[src/rtl/slt_pkg.sv]
// -----------------------------------------------------------------------------
// slt_pkg
// Shared definitions for the set-less-than compare resource.
//   state_e       : arbiter FSM states (IDLE, CMP, RESP)
//   SLT_WIDTH     : default operand width
//   SLT_NREQ_MAX  : largest supported requester count
//   slt_zext_bit  : widens a single compare result bit to the operand width
// -----------------------------------------------------------------------------
package slt_pkg;

    typedef enum logic [1:0] {
        IDLE = 2'd0,
        CMP  = 2'd1,
        RESP = 2'd2
    } state_e;

    localparam int SLT_WIDTH    = 24;
    localparam int SLT_NREQ_MAX = 8;

    // The SLT result is a boolean placed in bit 0 of a full-width word.
    function automatic logic [SLT_WIDTH-1:0] slt_zext_bit(input logic b);
        logic [SLT_WIDTH-1:0] r;
        r    = '0;
        r[0] = b;
        return r;
    endfunction

endpackage

[src/rtl/slt_cmp.sv]
// -----------------------------------------------------------------------------
// slt_cmp
// Purely combinational WIDTH-bit less-than comparator.
// Ports:
//   a, b      in  WIDTH : operands
//   is_signed in  1     : 1 = two's-complement compare, 0 = unsigned
//   lt        out 1     : 1 when a < b (equal operands give 0)
// -----------------------------------------------------------------------------
module slt_cmp
    import slt_pkg::*;
#(
    parameter int WIDTH = SLT_WIDTH
) (
    input  logic [WIDTH-1:0] a,
    input  logic [WIDTH-1:0] b,
    input  logic             is_signed,
    output logic             lt
);

    logic mag_lt;
    logic sign_diff;

    assign mag_lt    = (a < b);
    assign sign_diff = a[WIDTH-1] ^ b[WIDTH-1];

    // With differing signs the negative operand is the smaller one. With
    // matching signs two's-complement order equals plain unsigned order, so
    // the single magnitude compare serves both modes.
    assign lt = (is_signed && sign_diff) ? a[WIDTH-1] : mag_lt;

endmodule

[src/rtl/slt_arbiter.sv]
// -----------------------------------------------------------------------------
// slt_arbiter
// Shared SLT compare resource: a round-robin arbiter grants one of NREQ
// requesters, a three-state FSM (IDLE -> CMP -> RESP) sequences one compare on
// a single shared comparator, and the result returns on a valid/ready channel
// tagged with the requester id.
//
// Ports:
//   Clock       in  1          : rising-edge clock
//   Reset       in  1          : asynchronous active-low reset
//   req_valid   in  NREQ       : per-requester request valid
//   req_ready   out NREQ       : accept strobe, one-hot or zero (combinational)
//   req_a       in  NREQ*WIDTH : operand A, requester i at [i*WIDTH +: WIDTH]
//   req_b       in  NREQ*WIDTH : operand B, same packing
//   req_signed  in  NREQ       : per-requester signed-compare select
//   rsp_valid   out 1          : result available (registered)
//   rsp_ready   in  1          : consumer accepts result
//   rsp_id      out IDW        : id of the requester owning the result
//   rsp_out     out WIDTH      : zero-extended A < B
//
// Build option: define SLT_ARB_SIGNED_EN to honour req_signed. Without it all
// compares are unsigned and req_signed is ignored.
// -----------------------------------------------------------------------------
module slt_arbiter
    import slt_pkg::*;
#(
    parameter int WIDTH = SLT_WIDTH,
    parameter int NREQ  = 4,
    parameter int IDW   = 2
) (
    input  logic                  Clock,
    input  logic                  Reset,
    input  logic [NREQ-1:0]       req_valid,
    output logic [NREQ-1:0]       req_ready,
    input  logic [NREQ*WIDTH-1:0] req_a,
    input  logic [NREQ*WIDTH-1:0] req_b,
    input  logic [NREQ-1:0]       req_signed,
    output logic                  rsp_valid,
    input  logic                  rsp_ready,
    output logic [IDW-1:0]        rsp_id,
    output logic [WIDTH-1:0]      rsp_out
);

    state_e           state_q, state_d;
    logic [IDW-1:0]   rr_ptr_q, rr_ptr_d;
    logic [WIDTH-1:0] a_q, a_d;
    logic [WIDTH-1:0] b_q, b_d;
    logic [IDW-1:0]   id_q, id_d;
    logic             rsp_valid_q, rsp_valid_d;
    logic [IDW-1:0]   rsp_id_q, rsp_id_d;
    logic [WIDTH-1:0] rsp_out_q, rsp_out_d;

    logic             gnt_found;
    logic [IDW-1:0]   gnt_id;
    logic             accept;
    logic             cmp_lt;
    logic             sgn_q;

    // Round-robin search: first valid requester at or above rr_ptr, wrapping.
    always_comb begin
        gnt_found = 1'b0;
        gnt_id    = '0;
        for (int i = 0; i < NREQ; i++) begin
            int idx;
            idx = int'(rr_ptr_q) + i;
            if (idx >= NREQ) begin
                idx = idx - NREQ;
            end
            if (!gnt_found && req_valid[idx]) begin
                gnt_found = 1'b1;
                gnt_id    = IDW'(idx);
            end
        end
    end

    assign accept = (state_q == IDLE) && gnt_found;

`ifdef SLT_ARB_SIGNED_EN
    always_ff @(posedge Clock) begin
        if (accept) begin
            sgn_q <= req_signed[gnt_id];
        end
    end
`else
    logic unused_req_signed;
    assign unused_req_signed = ^req_signed;
    assign sgn_q             = 1'b0;
`endif

    slt_cmp #(
        .WIDTH(WIDTH)
    ) u_cmp (
        .a         (a_q),
        .b         (b_q),
        .is_signed (sgn_q),
        .lt        (cmp_lt)
    );

    // FSM next-state and outputs.
    always_comb begin
        state_d     = state_q;
        rr_ptr_d    = rr_ptr_q;
        a_d         = a_q;
        b_d         = b_q;
        id_d        = id_q;
        rsp_valid_d = rsp_valid_q;
        rsp_id_d    = rsp_id_q;
        rsp_out_d   = rsp_out_q;
        req_ready   = '0;

        unique case (state_q)
            IDLE: begin
                if (gnt_found) begin
                    // Ready is held low while reset is asserted so the
                    // outputs are all zero throughout reset.
                    req_ready[gnt_id] = Reset;
                    a_d      = req_a[int'(gnt_id)*WIDTH +: WIDTH];
                    b_d      = req_b[int'(gnt_id)*WIDTH +: WIDTH];
                    id_d     = gnt_id;
                    rr_ptr_d = (int'(gnt_id) == NREQ-1) ? '0 : gnt_id + 1'b1;
                    state_d  = CMP;
                end
            end
            CMP: begin
                rsp_out_d   = {{(WIDTH-1){1'b0}}, cmp_lt};
                rsp_id_d    = id_q;
                rsp_valid_d = 1'b1;
                state_d     = RESP;
            end
            RESP: begin
                if (rsp_ready) begin
                    rsp_valid_d = 1'b0;
                    state_d     = IDLE;
                end
            end
            default: begin
                state_d = IDLE;
            end
        endcase
    end

    always_ff @(posedge Clock or negedge Reset) begin
        if (!Reset) begin
            state_q <= IDLE;
        end else begin
            state_q <= state_d;
        end
    end

    always_ff @(posedge Clock or negedge Reset) begin
        if (!Reset) begin
            rr_ptr_q    <= '0;
            rsp_valid_q <= 1'b0;
            rsp_id_q    <= '0;
            rsp_out_q   <= '0;
        end else begin
            rr_ptr_q    <= rr_ptr_d;
            rsp_valid_q <= rsp_valid_d;
            rsp_id_q    <= rsp_id_d;
            rsp_out_q   <= rsp_out_d;
        end
    end

    // Latched operands are only consumed in CMP, which always follows an
    // accept, so they need no reset.
    always_ff @(posedge Clock) begin
        a_q  <= a_d;
        b_q  <= b_d;
        id_q <= id_d;
    end

    assign rsp_valid = rsp_valid_q;
    assign rsp_id    = rsp_id_q;
    assign rsp_out   = rsp_out_q;

endmodule
[config.mk]
export PLATFORM = ihp-sg13g2
export DESIGN_NAME = slt_arbiter
export DESIGN_NICKNAME = d
export VERILOG_FILES = /design/src/rtl/slt_pkg.sv /design/src/rtl/slt_cmp.sv /design/src/rtl/slt_arbiter.sv
export SDC_FILE = /design/constraint.sdc
export NUM_CORES = 1
export LEC_CHECK = 0
export BUFFER_PORTS_ARGS = -buffer_cell sg13g2_buf_2
export CAP_MARGIN = 20
export CORE_MARGIN = 18
export CORE_UTILIZATION = 48
export CTS_CLUSTER_DIAMETER = 80
export CTS_CLUSTER_SIZE = 5
export DETAILED_ROUTE_END_ITERATION = 8
export PLACE_DENSITY = 0.82
export RECOVER_POWER = 50
export SYNTH_ARGS = -nofsm -noshare
export SYNTH_HDL_FRONTEND = slang
export SYNTH_SLANG_ARGS = --single-unit
export TNS_END_PERCENT = 1
[constraint.sdc]
create_clock -name Clock -period 1.81 [get_ports Clock]
set_clock_uncertainty 0.2 [all_clocks]
set_input_delay 0.181 -clock Clock [delete_from_list [all_inputs] [get_ports Clock]]
set_output_delay 0.181 -clock Clock [all_outputs]
set_load 0.01 [all_outputs]
==> results of run 1 <==
## flip-flops by register name (all words and copies together), names as in the netlist
signal     flops
a_q           24
b_q           24
id_q           2
rr_ptr_q       2
rsp_id         2
state_q        2
rsp_out        1
rsp_valid      1
## metal layers
metal | global-route usage, % | vias up | wire [um] | part of all wire (%)
Metal5 | 0 | - | 0 | 0
Metal4 | 0.373 | 2 | 1550 | 6.4
Metal3 | 14.6 | 194 | 8370 | 35
Metal2 | 33.9 | 1985 | 14100 | 59
Metal1 | - | 2100 | - | -
## worst max-delay path: cells and delay by family, from the launching register on
family / cells / cell delay (ps)
AOI/OAI and AO/OA: 2 / 290
buffers and inverters: 6 / 470
DFF: 1 / 200
and+or+nand+nor: 1 / 80
## worst paths after layout
| path | to | slack (ps) | cells past startpoint |
|---|---|---|---|
| min | b_q[5] | 8 | 4 |
| max in group asynchronous | state_q[0] | 1300 | 2 |
| max reg2reg | a_q[2] | 100 | 8 |
| min reg2reg | rsp_valid | 110 | 2 |
| max | req_ready[1] | 50 | 9 |
| min in group asynchronous | rr_ptr_q[0] | 80 | 2 |
## Yosys cell counts, drive strengths merged
cell type,instances
buf,43
tiehi,1
dfrbpq,58
a221oi,6
a21o,4
inv,17
nor2b,12
or2,1
or4,1
nor3,10
nor4,3
a21oi,9
a22oi,2
mux2,39
nand2,17
nand4,1
and2,1
xor2,1
nand2b,21
o21ai,24
mux4,48
nand3,5
nor2,4
or3,1
tielo,1
xnor2,9
## layout make-up
type / count / area (um2) / share of cell area (%)
Inverter: 17 / 102 / 0.845
Tie cell: 73 / 530 / 4.41
Multi-Input combinational cell: 219 / 3860 / 32.1
Sequential cell: 58 / 2840 / 23.7
Clock inverter: 6 / 32.7 / 0.272
Clock buffer: 17 / 392 / 3.26
Timing Repair Buffer: 366 / 4260 / 35.5
## power groups by stage
stage                     Clock (uW)  Combinational (uW)  Sequential [uW]
after floorplan                    0                2720             2900
after global placement             0                3100             2960
after detailed placement           0                3210             3000
after CTS                       1060                3390             2990
after global routing            1130                3860             3050
final                           1050                3600             3000
## cells in the final DEF, fill, tap and decap left out, types with 9 or more instances in the layout
cell type	count
buf_2	209
dlygate4sd3_1	112
dfrbpq_1	56
tiehi	50
mux4_1	48
mux2_1	39
buf_1	33
o21ai_1	24
tielo	23
buf_8	23
nand2b_1	21
inv_1	20
nand2_1	17
nor2b_1	12
xnor2_1	9
## stage by stage
stage                     cell area, um2  hold slack, ps
after detailed placement            9590            98.3
after floorplan                     7930            62.0
final                              12000            7.64
after global routing               12000           -6.53
after global placement              9570            89.6
after CTS                          11500         0.00105
## cells by family (layout without fill, tap and decap cells)
kind of cell | count (synthesis) | count (layout)
DFF | 58 | 58
buffers and inverters | 60 | 406
and+or+nand+nor | 77 | 77
AOI/OAI and AO/OA | 45 | 45
muxes | 87 | 87
xor gates and xnor gates | 10 | 10
other | 2 | 73
## what timing repair did
item                       4_1_cts  5_1_grt
hold buffers                    86       26
cloned                           0        0
gates resized for setup          5       13
setup buffers                    5        4
setup endpoints to repair       12       17
hold endpoints to repair        34       14
pin swaps                        1        5
==> qor.yml, run 1 <==
global_route:
  grt_antenna_before_repair: 0
  grt_max_degree: 17
  grt_pass1_wl_um: 32300
  grt-ovfl-total: 0
  track_usage_pct: 11.6
  first_global_vias: 4154
pwr:
  internal_power_uw: 5570
  power.density_nw_per_um2: 636
  pwr-share-seq_pct: 39.2
  p_comb_share_pct: 47.1
  switching_share_pct: 27.1
  power_frac_clock_pct: 13.7
  total_power_uw: 7640
  p_switching_uw: 2070
  p_leak_uw: 0.324
  ir_drop_mv: 15.0
sta:
  maxSlewViolCount: 0
  fin_crit_ps: 1760
  setup_slack_ps: 49.8
  drv_fanout: 1
  setup_viol: 0
  setup_tns_ps: 0
  tightest_slew_ps: 261
  period_share_pct: 97.3
  clock.fmax_mhz: 568
  relSlewSlack_pct: 89.6
  rsz0062_at_grt: "yes"
  finalHoldViolations: 0
worst_setup_path:
  worstPathRequired_ps: 1430
  cpPeakStageDelay_ps: 200
  cp-startpoint: "rr_ptr_q[0]"
  critPathKind: "flip-flop to output pin"
  cp_slowest_cell: "dfrbpq_2"
  cp_cell_sequence: "inv_4 > a221oi_1 > o21ai_1 > buf_8 > buf_16 > buf_16 > buf_8 > nor3_2 > buf_2"
  cp-end-kind: "output pin"
  cp_max_fo: 7
  rr_startpoint: "rr_ptr_q[0]"
  arrival_ps: 1380
  startpoint_type: "flip-flop"
clocking:
  clock_sinks: 58
  cts_buffer_depth: 2
  numCtsBuffers: 17
  clkLatencyLatePin_ps: 330
  cts_root_buf: "buf_4"
  clkTransAtPathRegs_ps: 30
  cts_tree: "built"
  cts.htree.levels: 4
hold_path:
  hp-class: "primary input to flip-flop"
  hold_start: "req_b[29]"
place:
  io_buffer_count: 206
  hpwlAfterDp_um: 16200
  dp.cells: 612
  dp_slack_ps: -118
  gp_congestion: 0.614
synth:
  synthesis.area_um2: 7420
  yosysUniqueCellTypes: 34
  yosysWarningCount: 1
  ys_ff_latch: 58
  synth.area.top_cells: "dfrbpq_1, mux4_1, mux2_1"
  synth-xor-area-share_pct: 1.96
  synthCells: 339
  yosys.area.top_type: "dfrbpq_1"
  synth_compound_area_share_pct: 6.26
  yosysSeqAreaShare_pct: 38.3
  synth_top_area_share_pct: 38.3
  synthSimpleGateAreaFrac_pct: 9.27
  synth_mux_area_share_pct: 34.2
  syn-mean-instance-area_um2: 21.9
  synth_comb_area_leader: "multiplexers"
detailed_routing:
  route.antenna.remaining_nets: 0
  drt-total-wl_um: 24000
  via_per_inst: 5.66
  drtPass1Iterations: 4
  num_vias: 4281
  drc: 0
  drtIter0Drc: 513
  wl_per_cell_um: 31.8
floorplanning:
  well_tap_count: 0
  die_h_um: 160
  die-area_um2: 25700
  boundaryPins: 234
  fp.coreArea_um2: 15000
  start_util_pct: 49.5
  die_w_um: 160
  row_count: 32
layout:
  layout-drive-gt1-share_pct: 32.8
  final_cell_count_no_fill: 756
  fin_nets: 955
  syn_to_final_growth_pct: 62.1
  n_fill_cell: 491
  n_antenna_cell: 0
  utilization_pct: 80.2
outcome:
  violations: "fanout limit"
  status: "complete, but fails checks"
flow_run:
  max_cap_viol_count: 0
No activity file was read; power rests on OpenSTA's default activity.
==> run 2: changes to the inputs <==
--- a/config.mk
+++ b/config.mk
@@ -8,11 +8,11 @@
 export BUFFER_PORTS_ARGS = -buffer_cell sg13g2_buf_2
 export CAP_MARGIN = 20
 export CORE_MARGIN = 18
-export CORE_UTILIZATION = 48
+export CORE_UTILIZATION = 44
 export CTS_CLUSTER_DIAMETER = 80
 export CTS_CLUSTER_SIZE = 5
 export DETAILED_ROUTE_END_ITERATION = 8
-export PLACE_DENSITY = 0.82
+export PLACE_DENSITY = 0.79
 export RECOVER_POWER = 50
 export SYNTH_ARGS = -nofsm -noshare
 export SYNTH_HDL_FRONTEND = slang
==> constraint.sdc (replaced) <==
create_clock -name Clock -period 1.6 [get_ports Clock]
set_clock_uncertainty 0.2 [all_clocks]
set_input_delay 0.16 -clock Clock [delete_from_list [all_inputs] [get_ports Clock]]
set_output_delay 0.16 -clock Clock [all_outputs]
set_load 0.01 [all_outputs]
==> qor.yml, run 2 (synthesized netlist as in run 1, its figures left out) <==
detailed_routing:
  wl_metal3_um: 9300
  drtPass1Iterations: 4
  via_per_inst: 5.90
  drtIter0Drc: 407
  wl_metal2_um: 15500
  dr_wl_metal4_um: 3790
  drc: 0
  num_vias: 4918
  route.antenna.remaining_nets: 0
  drt-total-wl_um: 28500
  wl_per_cell_um: 34.3
floorplanning:
  row_count: 34
  die-area_um2: 27500
  die_h_um: 166
  boundaryPins: 234
  fp.coreArea_um2: 16600
  well_tap_count: 0
  start_util_pct: 44.7
  die_w_um: 166
worst_setup_path:
  rr_startpoint: "rr_ptr_q[0]"
  cp_max_fo: 7
  worstPathRequired_ps: 1620
  cpPeakStageDelay_ps: 200
  startpoint_type: "flip-flop"
  cp_common_cell: "buf_1"
  critPathKind: "flip-flop to flip-flop"
  cp_cell_sequence: "buf_1 > nand2b_1 > a21oi_1 > a21oi_2 > buf_1 > buf_2 > buf_1 > mux4_1 > nand2_1 > o21ai_1"
  arrival_ps: 1670
  cp-startpoint: "rr_ptr_q[0]"
  cp-end-kind: "flip-flop"
  cp_slowest_cell: "dfrbpq_2"
hold_path:
  hp-class: "primary input to flip-flop"
  hold_start: "req_a[75]"
place:
  hpwlAfterDp_um: 16000
  dp.cells: 617
  gp_congestion: 0.602
  io_buffer_count: 206
  postPlaceCellArea_um2: 9630
layout:
  utilization_pct: 79.9
  multi_input_area_um2: 3870
  n_antenna_cell: 0
  final_cell_count_no_fill: 833
  n_fill_cell: 555
  fin_nets: 1032
  final_common_cell: "buf_2"
  final_area_um2: 13300
  layout-drive-gt1-share_pct: 30.9
  most-common-layout-cells: "buf_2, dlygate4sd3_1, dfrbpq_1"
  syn_to_final_growth_pct: 78.8
  register_area_um2: 2840
  largest_registers: "a_q x24, b_q x24"
sta:
  drv_fanout: 1
  tightest_slew_ps: 283
  fin_crit_ps: 1650
  relSlewSlack_pct: 88.7
  maxSlewViolCount: 0
  finalHoldViolations: 0
  setup_viol: 13
  period_share_pct: 103
  clock.fmax_mhz: 606
  setup_slack_ps: -48.9
  rsz0062_at_grt: "yes"
pwr:
  p_leak_uw: 0.368
  ir_drop_mv: 11.1
  power.density_nw_per_um2: 671
clocking:
  clkLatencyLatePin_ps: 340
  cts_tree: "built"
  clock_sinks: 58
  cts_buffer_depth: 2
  numCtsBuffers: 17
  cts.htree.levels: 4
  cts_root_buf: "buf_4"
  clkTransAtPathRegs_ps: 30
flow_run:
  max_cap_viol_count: 0
global_route:
  grt_pass1_wl_um: 36200
  grt-ovfl-total: 0
  first_global_vias: 4558
  track_usage_pct: 12.0
  grt_max_degree: 17
  grt_antenna_before_repair: 0
outcome:
  violations: "fanout limit, setup timing"
  status: "complete, but fails checks"
run 2: cell types whose count changed in the layout (fill, tap and decap cells not counted):
cell | previous run | this run
a21oi_1 | 8 | 7
a21oi_2 | 1 | 2
buf_1 | 33 | 35
buf_16 | 2 | 1
buf_4 | 4 | 8
buf_8 | 23 | 26
dlygate4sd3_1 | 112 | 181
inv_1 | 20 | 19
inv_4 | 1 | 2
nand2b_1 | 21 | 20
nand2b_2 | 0 | 1
run 2: final timing paths:
path	endpoint	slack, ps	cells after the start
worst min-delay path	a_q[3]	4	3
worst max register to register	b_q[0]	-50	10
worst min register to register	rsp_valid	120	2
max in group asynchronous	rsp_id[0]	1090	2
worst max-delay path	b_q[0]	-50	10
min in group asynchronous	state_q[1]	90	2
run 2: timing repair:
item,4_1_cts,5_1_grt
pin swaps,3,6
resized for setup,13,19
setup buffers,5,7
setup endpoints to repair,4,44
hold endpoints to repair,48,43
hold buffers,130,51
run 2: per-stage QoR:
| step | setup TNS, ps | setup WS [ps] | power, uW | hold WS [ps] |
|---|---|---|---|---|
| after global routing | -1730 | -116 | 9330 | -1.96 |
| after floorplan | 0 | 266 | 6350 | 41.0 |
| after CTS | 0 | 1.44 | 8540 | -37.2 |
| final | -240 | -48.9 | 8900 | 4.11 |
| after global placement | 0 | 80.1 | 6890 | 91.0 |
| after detailed placement | -651 | -61.5 | 7040 | 92.7 |
run 2: critical path, delay by kind of cell (launching register included):
kind / cells / cell delay, ps
and+or+nand+nor: 2 / 140
muxes: 1 / 190
buffers and inverters: 4 / 490
AOI/OAI and AO/OA: 3 / 300
DFF: 1 / 200
run 2: final cells by class:
| type | count | area share [%] |
|---|---|---|
| timing repair buffer | 443 | 41.4 |
| clock buffer | 17 | 2.96 |
| sequential | 58 | 21.5 |
| clock inverter | 6 | 0.246 |
| tie | 73 | 4.00 |
| inverter | 17 | 0.807 |
| multi-input combinational | 219 | 29.2 |
run 2: per-layer routing:
metal	up-vias	GRT usage, %
Metal1	2260	-
Metal5	-	0
Metal4	2	2.09
Metal3	371	14.4
Metal2	2285	34.4
run 2: report_power, final:
part / internal, uW / switching, uW
registers: 3010 / 378
clock network: 764 / 441
logic: 2650 / 1650
total: 6430 / 2470
==> run 3: changes to the inputs <==
--- a/config.mk
+++ b/config.mk
@@ -12,6 +12,7 @@
 export CTS_CLUSTER_DIAMETER = 80
 export CTS_CLUSTER_SIZE = 5
 export DETAILED_ROUTE_END_ITERATION = 8
+export HOLD_SLACK_MARGIN = 0.12
 export PLACE_DENSITY = 0.79
 export RECOVER_POWER = 50
 export SYNTH_ARGS = -nofsm -noshare
==> qor.yml, run 3 (synthesized netlist as in run 1, its figures left out) <==
worst_setup_path:
  critPathKind: "flip-flop to output pin"
  cp_max_fo: 7
  rr_startpoint: "rr_ptr_q[1]"
  cp_slowest_cell: "dfrbpq_2"
  arrival_ps: 1360
  r2r_slack_ps: -90
  worstPathRequired_ps: 1240
  cpPeakStageDelay_ps: 220
  cp_cell_sequence: "a21oi_2 > o21ai_1 > a21o_1 > buf_4 > nor2_1 > buf_2"
  startpoint_type: "flip-flop"
  cp-end-kind: "output pin"
  endpoint: "req_ready[2]"
  worst_r2r_path_depth: 7
  cp-startpoint: "rr_ptr_q[1]"
  reg2reg_to: "b_q[14]"
layout:
  layout-drive-gt1-share_pct: 30.1
  final_common_cell: "buf_2"
  utilization_pct: 82.1
  syn_to_final_growth_pct: 83.7
  final_area_um2: 13600
  register_area_um2: 2840
  most-common-layout-cells: "buf_2, dlygate4sd3_1, dfrbpq_1"
  n_antenna_cell: 0
  n_fill_cell: 527
  largest_registers: "a_q x24, b_q x24"
  fin_nets: 1047
  multi_input_area_um2: 3860
sta:
  period_share_pct: 107
  drv_fanout: 1
  rsz0062_at_grt: "yes"
  setup_tns_ps: -906
  clock.fmax_mhz: 583
  maxSlewViolCount: 0
  setup_viol: 19
  relSlewSlack_pct: 88.7
  fin_crit_ps: 1720
  finalHoldViolations: 0
  tightest_slew_ps: 283
  setup_slack_ps: -115
flow_run:
  max_cap_viol_count: 0
detailed_routing:
  route.antenna.remaining_nets: 0
  num_vias: 5042
  wl_metal2_um: 15900
  drtPass1Iterations: 5
  drtIter0Drc: 427
  via_per_inst: 5.95
  drc: 0
  wl_metal3_um: 9500
  drt-total-wl_um: 29000
  dr_wl_metal4_um: 3590
  wl_per_cell_um: 34.2
clocking:
  cts.htree.levels: 4
  cts_root_buf: "buf_4"
  cts_tree: "built"
  clock_sinks: 58
  clkLatencyLatePin_ps: 330
  numCtsBuffers: 17
  clkTransAtPathRegs_ps: 30
  cts_buffer_depth: 2
floorplanning:
  boundaryPins: 234
  well_tap_count: 0
  start_util_pct: 44.7
  die-area_um2: 27500
  die_w_um: 166
  row_count: 34
  die_h_um: 166
  fp.coreArea_um2: 16600
place:
  hpwlAfterDp_um: 16000
  io_buffer_count: 206
  postPlaceCellArea_um2: 9630
  gp_congestion: 0.602
global_route:
  grtUsagemetal4_pct: 1.84
  grt_pass1_wl_um: 35500
  grt-ovfl-total: 0
  grt_antenna_before_repair: 0
  use_metal2_pct: 33.1
  track_usage_pct: 11.7
  grt_max_degree: 17
  grt-busiest-layer: "Metal2"
  first_global_vias: 4556
  gr-usage-metal3_pct: 14.4
pwr:
  p_leak_uw: 0.356
  ir_drop_mv: 6.01
  power.density_nw_per_um2: 668
outcome:
  status: "complete, but fails checks"
  violations: "fanout limit, setup timing"
hold_path:
  hp-class: "flip-flop to flip-flop"
[run 3: how the worst min path moves through the flow]
| stage | from | endpoint | slack [ps] | cells after the start |
|---|---|---|---|---|
| 2_1_floorplan | rsp_ready | state_q[1] | 40 | 1 |
| 3_3_place_gp | state_q[0] | rsp_valid | 90 | 2 |
| 3_5_place_dp | state_q[0] | rsp_valid | 90 | 2 |
| 4_1_cts | req_b[57] | b_q[9] | -40 | 4 |
| 5_1_grt | b_q[0] | b_q[0] | 140 | 2 |
| 6_report | b_q[0] | b_q[0] | 110 | 2 |
[run 3: area by class of cell]
class	instances	share of cell area, %
multi-input cells	219	28.3
repair buffers	458	43.0
clock buffers	17	2.88
inverters	17	0.786
flip-flops and latches	58	20.9
tie cells	73	3.89
clock inverters	6	0.240
[run 3: through the flow]
| stage | cells | power (uW) | worst slack, ps | hold slack, ps |
|---|---|---|---|---|
| finish | 848 | 9100 | -115 | 113 |
| global placement | 613 | 6890 | 80.1 | 91.0 |
| floorplan | 410 | 6350 | 266 | 41.0 |
| detailed placement | 617 | 7040 | -61.5 | 92.7 |
| global route | 848 | 9520 | -179 | 140 |
| CTS | 775 | 8620 | 3.26 | -37.2 |
[run 3: timing repair]
action,in CTS,in global routing
hold buffers,130,72
setup buffers,5,1
pin swaps,3,2
endpoints found under the hold margin,61,48
resized for setup,13,18
setup endpoints to repair,4,44
gates cloned,0,0
[run 3: worst max-delay path: cells and delay by family, from the launching register on]
family	cells	cell delay, ps
buffers and inverters	2	250
and+or+nand+nor	1	70
DFF	1	220
AOI/OAI and AO/OA	3	480
[run 3: report_power, final]
part | total (uW) | internal, uW | switching, uW
sequential | 3400 | 3010 | 381
combinational | 4500 | 2810 | 1680
clock | 1200 | 763 | 440
[run 3: layer usage]
layer | up-vias | share of wire, %
Metal3 | 351 | 33
Metal2 | 2411 | 55
Metal1 | 2280 | -
Metal5 | - | 0
Metal4 | 0 | 12
